### src/rtl/audio_seq_ctrl_if.sv
// Signal bundle between the audio sequencer and its ADC, processor and DAC neighbours.
interface audio_seq_ctrl_if;
   logic       enable;
   logic       clr_status;
   logic       adc_valid;
   logic [9:0] adc_data;
   logic [9:0] proc_data;
   logic       adc_start;
   logic       adc_channel;
   logic [9:0] proc_in;
   logic       proc_valid;
   logic [9:0] dac_data;
   logic       dac_start;
   logic [9:0] aux_sample;
   logic       busy;
   logic       err_timeout;
   logic [7:0] overrun_cnt;

   modport slave (
      input  enable, clr_status, adc_valid, adc_data, proc_data,
      output adc_start, adc_channel, proc_in, proc_valid, dac_data, dac_start,
             aux_sample, busy, err_timeout, overrun_cnt
   );

   modport master (
      output enable, clr_status, adc_valid, adc_data, proc_data,
      input  adc_start, adc_channel, proc_in, proc_valid, dac_data, dac_start,
             aux_sample, busy, err_timeout, overrun_cnt
   );
endinterface

### src/rtl/audio_seq_ctrl.sv
// Sample-rate scheduler for ADC -> processor -> DAC, with overrun and ADC-timeout status.
// Define SEQ_DUAL_CH_EN to alternate main/aux ADC channels on successive ticks.
module audio_seq_ctrl #(
   parameter logic [15:0] DIV      = 16'd4999,
   parameter int unsigned PROC_LAT = 2,
   parameter logic [11:0] TIMEOUT  = 12'd2047
) (
   input  logic             sysclk,
   input  logic             reset,
   audio_seq_ctrl_if.slave  bus
);
   typedef enum logic [2:0] {S_IDLE, S_START, S_WAIT_ADC, S_PROC, S_DONE} state_t;

   localparam logic [11:0] PROC_LAST = 12'(PROC_LAT - 1);

   state_t      state_q, state_d;
   logic [15:0] tick_cnt_q, tick_cnt_d;
   logic [11:0] wait_q, wait_d;
   logic        valid_prev_q;
   logic        adc_start_q, adc_start_d;
   logic        proc_valid_q, proc_valid_d;
   logic        dac_start_q, dac_start_d;
   logic        busy_q, busy_d;
   logic        err_q, err_d;
   logic [7:0]  ovr_q, ovr_d;
   logic [9:0]  proc_in_q, proc_in_d;
   logic [9:0]  dac_q, dac_d;
   logic        tick, adc_edge, overrun, timeout, cur_main;

`ifdef SEQ_DUAL_CH_EN
   logic        chan_q, chan_d;
   logic        next_chan_q, next_chan_d;
   logic [9:0]  aux_q, aux_d;

   assign cur_main        = chan_q;
   assign bus.adc_channel = chan_q;
   assign bus.aux_sample  = aux_q;
`else
   assign cur_main        = 1'b1;
   assign bus.adc_channel = 1'b1;
   assign bus.aux_sample  = '0;
`endif

   assign tick     = bus.enable && (tick_cnt_q == DIV);
   assign adc_edge = bus.adc_valid && !valid_prev_q;
   assign overrun  = tick && (state_q != S_IDLE);

   always_comb begin
      state_d    = state_q;
      wait_d     = wait_q;
      proc_in_d  = proc_in_q;
      dac_d      = dac_q;
      timeout    = 1'b0;
      tick_cnt_d = (!bus.enable || tick_cnt_q == DIV) ? 16'd0 : tick_cnt_q + 16'd1;
`ifdef SEQ_DUAL_CH_EN
      chan_d      = chan_q;
      next_chan_d = next_chan_q;
      aux_d       = aux_q;
`endif

      case (state_q)
         S_IDLE: begin
            if (tick) begin
               state_d = S_START;
`ifdef SEQ_DUAL_CH_EN
               chan_d      = next_chan_q;
               next_chan_d = ~next_chan_q;
`endif
            end
         end
         S_START: begin
            wait_d  = '0;
            state_d = S_WAIT_ADC;
         end
         S_WAIT_ADC: begin
            // A valid edge on the abort cycle still wins over the timeout.
            if (adc_edge && cur_main) begin
               proc_in_d = bus.adc_data;
               wait_d    = '0;
               state_d   = S_PROC;
            end else if (adc_edge) begin
`ifdef SEQ_DUAL_CH_EN
               aux_d = bus.adc_data;
`endif
               state_d = S_IDLE;
            end else if (wait_q == TIMEOUT) begin
               timeout = 1'b1;
               state_d = S_IDLE;
            end else begin
               wait_d = wait_q + 12'd1;
            end
         end
         S_PROC: begin
            if (wait_q == PROC_LAST) begin
               dac_d   = bus.proc_data;
               state_d = S_DONE;
            end else begin
               wait_d = wait_q + 12'd1;
            end
         end
         S_DONE:  state_d = S_IDLE;
         default: state_d = S_IDLE;
      endcase

      // A same-cycle event beats clr_status.
      if (overrun) begin
         ovr_d = bus.clr_status ? 8'd1 : ((ovr_q == 8'hFF) ? ovr_q : ovr_q + 8'd1);
      end else if (bus.clr_status) begin
         ovr_d = 8'd0;
      end else begin
         ovr_d = ovr_q;
      end
      err_d = timeout ? 1'b1 : (bus.clr_status ? 1'b0 : err_q);

      adc_start_d  = (state_d == S_START);
      proc_valid_d = (state_q == S_WAIT_ADC) && (state_d == S_PROC);
      dac_start_d  = (state_d == S_DONE);
      busy_d       = (state_d != S_IDLE);
   end

   always_ff @(posedge sysclk) begin
      if (reset) begin
         state_q      <= S_IDLE;
         tick_cnt_q   <= '0;
         wait_q       <= '0;
         valid_prev_q <= 1'b1;
         adc_start_q  <= 1'b0;
         proc_valid_q <= 1'b0;
         dac_start_q  <= 1'b0;
         busy_q       <= 1'b0;
         err_q        <= 1'b0;
         ovr_q        <= '0;
         proc_in_q    <= '0;
         dac_q        <= '0;
`ifdef SEQ_DUAL_CH_EN
         chan_q       <= 1'b1;
         next_chan_q  <= 1'b1;
         aux_q        <= '0;
`endif
      end else begin
         state_q      <= state_d;
         tick_cnt_q   <= tick_cnt_d;
         wait_q       <= wait_d;
         valid_prev_q <= bus.adc_valid;
         adc_start_q  <= adc_start_d;
         proc_valid_q <= proc_valid_d;
         dac_start_q  <= dac_start_d;
         busy_q       <= busy_d;
         err_q        <= err_d;
         ovr_q        <= ovr_d;
         proc_in_q    <= proc_in_d;
         dac_q        <= dac_d;
`ifdef SEQ_DUAL_CH_EN
         chan_q       <= chan_d;
         next_chan_q  <= next_chan_d;
         aux_q        <= aux_d;
`endif
      end
   end

   assign bus.adc_start   = adc_start_q;
   assign bus.proc_valid  = proc_valid_q;
   assign bus.dac_start   = dac_start_q;
   assign bus.busy        = busy_q;
   assign bus.err_timeout = err_q;
   assign bus.overrun_cnt = ovr_q;
   assign bus.proc_in     = proc_in_q;
   assign bus.dac_data    = dac_q;
endmodule

### src/flat_wrapper.sv
// flat-port wrapper written by rule: the top's interface ports become plain ports
module audio_seq_ctrl_flat 
#(
   parameter logic [15:0] DIV      = 16'd4999,
   parameter int unsigned PROC_LAT = 2,
   parameter logic [11:0] TIMEOUT  = 12'd2047
)
  (sysclk, reset, bus_enable, bus_clr_status, bus_adc_valid, bus_adc_data, bus_proc_data, bus_adc_start, bus_adc_channel, bus_proc_in, bus_proc_valid, bus_dac_data, bus_dac_start, bus_aux_sample, bus_busy, bus_err_timeout, bus_overrun_cnt);
  audio_seq_ctrl_if bus_i ();
  input  logic sysclk;
  input  logic reset;
  input wire logic [$bits(bus_i.enable)-1:0] bus_enable;
  input wire logic [$bits(bus_i.clr_status)-1:0] bus_clr_status;
  input wire logic [$bits(bus_i.adc_valid)-1:0] bus_adc_valid;
  input wire logic [$bits(bus_i.adc_data)-1:0] bus_adc_data;
  input wire logic [$bits(bus_i.proc_data)-1:0] bus_proc_data;
  output wire logic [$bits(bus_i.adc_start)-1:0] bus_adc_start;
  output wire logic [$bits(bus_i.adc_channel)-1:0] bus_adc_channel;
  output wire logic [$bits(bus_i.proc_in)-1:0] bus_proc_in;
  output wire logic [$bits(bus_i.proc_valid)-1:0] bus_proc_valid;
  output wire logic [$bits(bus_i.dac_data)-1:0] bus_dac_data;
  output wire logic [$bits(bus_i.dac_start)-1:0] bus_dac_start;
  output wire logic [$bits(bus_i.aux_sample)-1:0] bus_aux_sample;
  output wire logic [$bits(bus_i.busy)-1:0] bus_busy;
  output wire logic [$bits(bus_i.err_timeout)-1:0] bus_err_timeout;
  output wire logic [$bits(bus_i.overrun_cnt)-1:0] bus_overrun_cnt;
  assign bus_i.enable = bus_enable;
  assign bus_i.clr_status = bus_clr_status;
  assign bus_i.adc_valid = bus_adc_valid;
  assign bus_i.adc_data = bus_adc_data;
  assign bus_i.proc_data = bus_proc_data;
  assign bus_adc_start = bus_i.adc_start;
  assign bus_adc_channel = bus_i.adc_channel;
  assign bus_proc_in = bus_i.proc_in;
  assign bus_proc_valid = bus_i.proc_valid;
  assign bus_dac_data = bus_i.dac_data;
  assign bus_dac_start = bus_i.dac_start;
  assign bus_aux_sample = bus_i.aux_sample;
  assign bus_busy = bus_i.busy;
  assign bus_err_timeout = bus_i.err_timeout;
  assign bus_overrun_cnt = bus_i.overrun_cnt;
  audio_seq_ctrl #(.DIV(DIV), .PROC_LAT(PROC_LAT), .TIMEOUT(TIMEOUT)) u_core (.sysclk(sysclk), .reset(reset), .bus(bus_i));
endmodule
### config.mk
export PLATFORM = ihp-sg13g2
export DESIGN_NAME = audio_seq_ctrl_flat
export DESIGN_NICKNAME = d
export VERILOG_FILES = /design/src/rtl/audio_seq_ctrl_if.sv /design/src/rtl/audio_seq_ctrl.sv /design/src/flat_wrapper.sv
export SDC_FILE = /design/constraint.sdc
export NUM_CORES = 1
export LEC_CHECK = 0
export ABC_AREA = 1
export BUFFER_PORTS_ARGS = -buffer_cell sg13g2_buf_2
export CELL_PAD_IN_SITES_DETAIL_PLACEMENT = 1
export CELL_PAD_IN_SITES_GLOBAL_PLACEMENT = 1
export CORE_MARGIN = 20
export CORE_UTILIZATION = 46
export DETAILED_ROUTE_END_ITERATION = 8
export MAX_ROUTING_LAYER = Metal4
export PLACE_DENSITY_LB_ADDON = 0.1
export SLEW_MARGIN = 20
export SYNTH_ARGS = -nofsm -noshare
export SYNTH_HDL_FRONTEND = slang
export SYNTH_SLANG_ARGS = --single-unit
### constraint.sdc
create_clock -name sysclk -period 3.4 [get_ports sysclk]
set_input_delay 0.34 -clock sysclk [delete_from_list [all_inputs] [get_ports sysclk]]
set_output_delay 0.34 -clock sysclk [all_outputs]
set_load 0.02 [all_outputs]
# --- Word level (Yosys, flattened, before mapping) ---
# Cells that the tools add are included.
totals:
  regBits: 65
  in_bits: 25
  word_cells: 64
classes:
  n_addsub: 3
  eq_ne: 13
  n_mux: 18
  reduce_logical: 18
ops:
  columns: ["op", "n"]
  rows:
  - ["2-to-1 mux 12 bit", 3]
  - ["case mux 12 bit (3 select lines)", 1]
  - ["2-to-1 mux 8 bit", 4]
  - ["adder 16 x 1 -> 16 bit, second input constant", 1]
  - ["equality test 16 x 13 -> 1 bit, second input constant", 1]
  - ["adder 12 x 1 -> 12 bit, second input constant", 1]
  - ["equality test 12 x 1 -> 1 bit, second input constant", 1]
  - ["equality test 12 x 11 -> 1 bit, second input constant", 1]
  - ["2-to-1 mux 3 bit", 4]
  - ["case mux 3 bit (4 select lines)", 1]
  - ["equality test 3 x 2 -> 1 bit, second input constant", 3]
  - ["nonzero test 3 bit", 3]
  - ["adder 8 x 1 -> 8 bit, second input constant", 1]
  - ["equality test 8 bit, second input constant", 1]
  - ["equality test 3 x 1 -> 1 bit, second input constant", 2]
  - ["AND reduction 2 bit", 3]
  - ["2-to-1 mux 1 bit", 5]
  - ["logical AND 1 bit", 4]
  - ["!= test 2 bit, second input constant", 2]
  - ["nonzero test 2 bit", 2]
  - ["equality test 3 bit, second input constant", 1]
  - ["logical NOT 3 bit", 1]
  - ["!= test 3 x 2 -> 1 bit, second input constant", 1]
  - ["AND reduction 3 bit", 1]
  - ["3 further kinds", 4]

# --- Depth between registers and ports, before layout ---
depth:
  ltp_word: 6
  mapped_depth: 14
  ltp_nobuf: 14

# --- Worst setup path after synthesis ---
# Ideal clock, no wire load.
synth_path:
  path_kind: "flip-flop to flip-flop"
  startpoint: "reg u_core.wait_q[0]"
  endpoint: "reg u_core.wait_q[10]"
  setup_ps: 126
  arrival_ps: 1236
  required_time_ps: 3274
  path_slack_ps: 2038
  stages_incl_launch_ff: 10
  path_buffers: 1
  period_less_slack_ps: 1362
  cell_sequence: "dfrbpq_1 nand3_1 nor3_2 nand4_1 nor3_2 nand4_1 nand2_2 buf_8 nand3_1 a21oi_1"
synth_between:
  elab_chain_len: 4
  elab_cells_between_ends: 10
  classes_between: "add/sub (1); eq/ne (4); mux (4); reduce/logical (1)"
synth_lines:
  columns: ["element", "line", "rtl"]
  rows:
  - ["start: declaration", "audio_seq_ctrl.sv:18", "logic [11:0] wait_q, wait_d;"]
  - ["start signal: assignment", "audio_seq_ctrl.sv:143", "wait_q <= wait_d;"]
  - ["adder 12 x 1 -> 12 bit", "audio_seq_ctrl.sv:90, audio_seq_ctrl.sv:98", null]
  - ["2-to-1 mux 12 bit", "audio_seq_ctrl.sv:86", "end else if (wait_q == TIMEOUT) begin"]
  - ["2-to-1 mux 12 bit", "audio_seq_ctrl.sv:77", "if (adc_edge && cur_main) begin"]
  - ["case mux 12 bit (3 select lines)", "audio_seq_ctrl.sv:61", "case (state_q)"]
# Parallel ways exist; a longest one is shown, timed or not. The select of a mux whose other input is x is not followed.
# A chain may end at the register's enable or synchronous reset.

# --- Worst setup path after layout ---
layout_path:
  startpoint: "reg u_core.wait_q[0]"
  endpoint: "reg u_core.wait_q[4]"
# The elaborated chain is that of the path after synthesis.

==> out/metrics.yaml <==
clock_tree:
  postCtsSetupBuffers: 0
  cts_tree: "built"
  clock_sinks: 64
  cts_resized: 0
  clock-root-buffer: "sg13g2_buf_4"
  cts_hold_repair.buffers: 0
  clkLatencyLatePin_ns: 0.33
  clk_transition_reported_paths_ns: 0.03
  clock_path_buffers: 2
  cts-htree-levels: 4
  cts_made_buffers: 17
cells_and_area:
  fillers: 839
  antenna-diode-count: 0
  design_area_sq_um: 7090
  final_util_pct: 60.2
  total_area_of_sequential_cells_sq_um: 3140
  final_layout_size_suffix_gt1_share_pct: 15.9
  multi_input_comb_area_sq_um: 2040
  fin_nets: 549
  syn_to_final_growth_pct: 23.7
critical_path:
  critPathTopFamily: "simple AND/OR/NAND/NOR gates"
  path_class: "flip-flop to flip-flop"
  path_max_fanout: 8
  worst_path_max_delay_cell: "sg13g2_nand4_1"
  critPathBufInv: 1
  worst_ep_required_time_ns: 3.60
  critPathLaunchType: "flip-flop"
  cp-startpoint: "u_core.wait_q[0]"
  max_stage_delay_ns: 0.27
  worstPathCellList: "nand3_1, nor3_2, nand4_1, nor3_2, nand4_1, nand2_2, buf_1, nand3_1, a21oi_1"
  cp-end-kind: "flip-flop"
  arrival_ns: 1.98
  reg2reg_from: "u_core.wait_q[0]"
timing:
  number_of_slew_limit_violations_in_the_final_report: 0
  post-route-min-period_ns: 1.78
  tightestPinTransition_ns: 0.613
  rsz0062_at_grt: "no"
  setup_tns_ns: 0
  final_hold_viol_count: 0
  clock_skew_ns: 0.00549
  maximum_clock_frequency_ghz: 0.562
  period_share_pct: 52.4
  pins_over_their_fanout_limit: 1
  relSlewSlack_pct: 75.5
  timing.final.setup_violations: 0
synthesis:
  post_synth_num_cell_types: 26
  synthesis.area_sq_um: 5740
  largest_family_of_logic_cells_by_synthesized_area: "simple AND/OR/NAND/NOR gates"
  yosys_warnings: 1
  ys_seq_elements: 64
  share_of_synthesized_cell_area_in_and_or_nand_and_nor_gates_pct: 23.7
  sequential_element_share_of_the_synthesized_area_pct: 54.7
  average_instance_area_after_synthesis_sq_um: 15.0
  synth.mux.area_fraction_pct: 0
  synth-compound-area-share_pct: 10.8
  synthXorXnorAreaFrac_pct: 1.01
  synthesis.instances: 383
run_status:
  violations_in_the_final_reports: "fanout limit"
  status: "finished with violations"
global_route:
  most_crowded_layer_gr: "Metal2"
  grt.metal3_usage_pct: 10.3
  gr-total-overflow: 0
  grt_antenna_before_repair: 0
  grt_pass1_wl_um: 18700
  pin_count_of_the_biggest_net_entering_global_routing: 17
  all_layer_gr_usage_pct: 9.93
  number_of_global_route_vias_before_repair: 2975
  groute.layer.metal2.usage_pct: 19.4
  grt_util_metal4_pct: 0
power_and_ir_drop:
  power.ir.vdd_worst_mv: 1.94
  power.leakage_nw: 267
  power.density_cell_area_nw_per_um2: 229
floorplan:
  boundaryPins: 69
  fp.coreArea_sq_um: 11800
  die_height_um: 152
  fp.dieArea_sq_um: 23000
  die_width_um: 152
  nWellTaps: 0
  placement_rows: 28
  floorplan.initialDensity_pct: 48.7
min_path:
  hold_class: "input port to flip-flop"
  worstHoldStart: "reset"
routing:
  metal3_wirelength_um: 4750
  vias: 2746
  via_count_normalized_by_instance_count: 5.26
  ant_nets: 0
  wl_per_cell_um: 22.3
  drt_pre_antenna_iters: 4
  finalWirelength_um: 11600
  remaining_drc_errors: 0
  dr_wl_metal4_um: 198
  detail_route.iter0.violations: 102
  metal2_length_um: 6690
place:
  placed_instance_area_sq_um: 6700
  gpl.final_weighted_congestion: 0.679
  hpwl_um: 9140
  quantity_of_i_o_buffers_inserted_on_ports: 57
job:
  maxCapViolations: 0
==> through the flow <==
stage	power [mW]	std cells	setup slack (ns)	hold slack, ns
2_1_floorplan	1.06	456	2.04	0.246
3_3_place_gp	1.07	505	1.69	0.261
3_5_place_dp	1.07	505	1.55	0.262
4_1_cts	1.63	522	1.62	0.129
5_1_grt	1.67	522	1.43	0.112
6_report	1.62	522	1.62	0.139
==> cells in the final DEF (no fill, tap or decap), types with 4 or more instances in the layout <==
cell	instances
sg13g2_a21oi_1	40
sg13g2_buf_1	15
sg13g2_buf_2	57
sg13g2_buf_8	16
sg13g2_dfrbpq_1	64
sg13g2_inv_1	66
sg13g2_nand2_1	44
sg13g2_nand3_1	26
sg13g2_nand4_1	5
sg13g2_nor2_1	35
sg13g2_nor2b_1	7
sg13g2_nor3_1	20
sg13g2_nor3_2	4
sg13g2_nor4_1	7
sg13g2_o21ai_1	24
sg13g2_tiehi	65
sg13g2_tielo	10
sg13g2_xnor2_1	4
==> Yosys cell counts, drive strengths merged <==
| cell | number | area, sq um |
|---|---|---|
| inv | 66 | 359 |
| dfrbpq | 64 | 3140 |
| nand2 | 46 | 341 |
| a21oi | 40 | 363 |
| nor2 | 37 | 276 |
| nand3 | 26 | 236 |
| nor3 | 24 | 247 |
| o21ai | 24 | 218 |
| buf | 23 | 191 |
| nor4 | 8 | 98.0 |
| nor2b | 7 | 63.5 |
| nand4 | 5 | 54.4 |
| xnor2 | 4 | 58.1 |
| a21o | 2 | 25.4 |
| and2 | 2 | 18.1 |
| a221oi | 1 | 14.5 |
| nand2b | 1 | 9.07 |
| or4 | 1 | 14.5 |
| tiehi | 1 | 7.26 |
| tielo | 1 | 7.26 |
==> area by class of cell <==
type,instances,area share [%]
repair buffers,72,8.83
tie cells,75,7.67
inverters,66,5.07
clock buffers,17,5.53
flip-flops and latches,64,44.2
multi-input cells,228,28.7
==> power by group <==
| part | internal [mW] | switching (mW) |
|---|---|---|
| logic | 0.0114 | 0.0297 |
| registers | 1.02 | 0.000877 |
| clock network | 0.354 | 0.206 |
==> path summary, 6_finish.rpt <==
path,to,depth (start not counted),slack [ns]
max,u_core.wait_q[4],9,1.62
max reg2reg,u_core.wait_q[4],9,1.62
min reg2reg,u_core.tick_cnt_q[0],1,0.27
min,u_core.bus.overrun_cnt[0],2,0.14
==> cell families (layout without fill, tap and decap cells) <==
family / Yosys count / count (layout)
AOI/OAI and AO/OA: 67 / 67
xor gates and xnor gates: 4 / 4
buffers and inverters: 89 / 155
DFF: 64 / 64
other: 2 / 75
and+or+nand+nor: 157 / 157
==> layer usage <==
metal / vias up / part of all wire, %
Metal5: - / 0
Metal4: 0 / 1.7
Metal3: 38 / 41
Metal2: 1221 / 57
Metal1: 1487 / -
==> state kept, by name, indices dropped and copies added, names as in the netlist, 2 cells and up <==
signal and flops:
u_core.bus.dac_data 10, u_core.bus.overrun_cnt 8, u_core.bus.proc_in 10, u_core.state_q 2, u_core.tick_cnt_q 16, u_core.wait_q 12
==> worst register-to-register path: cells and delay by family (launching register included) <==
family	cells	stage delay (ns)
simple gates	7	1.16
buf+inv	1	0.18
compound gates	1	0.09
flops	1	0.22
Power figures use the tool's default switching activity.
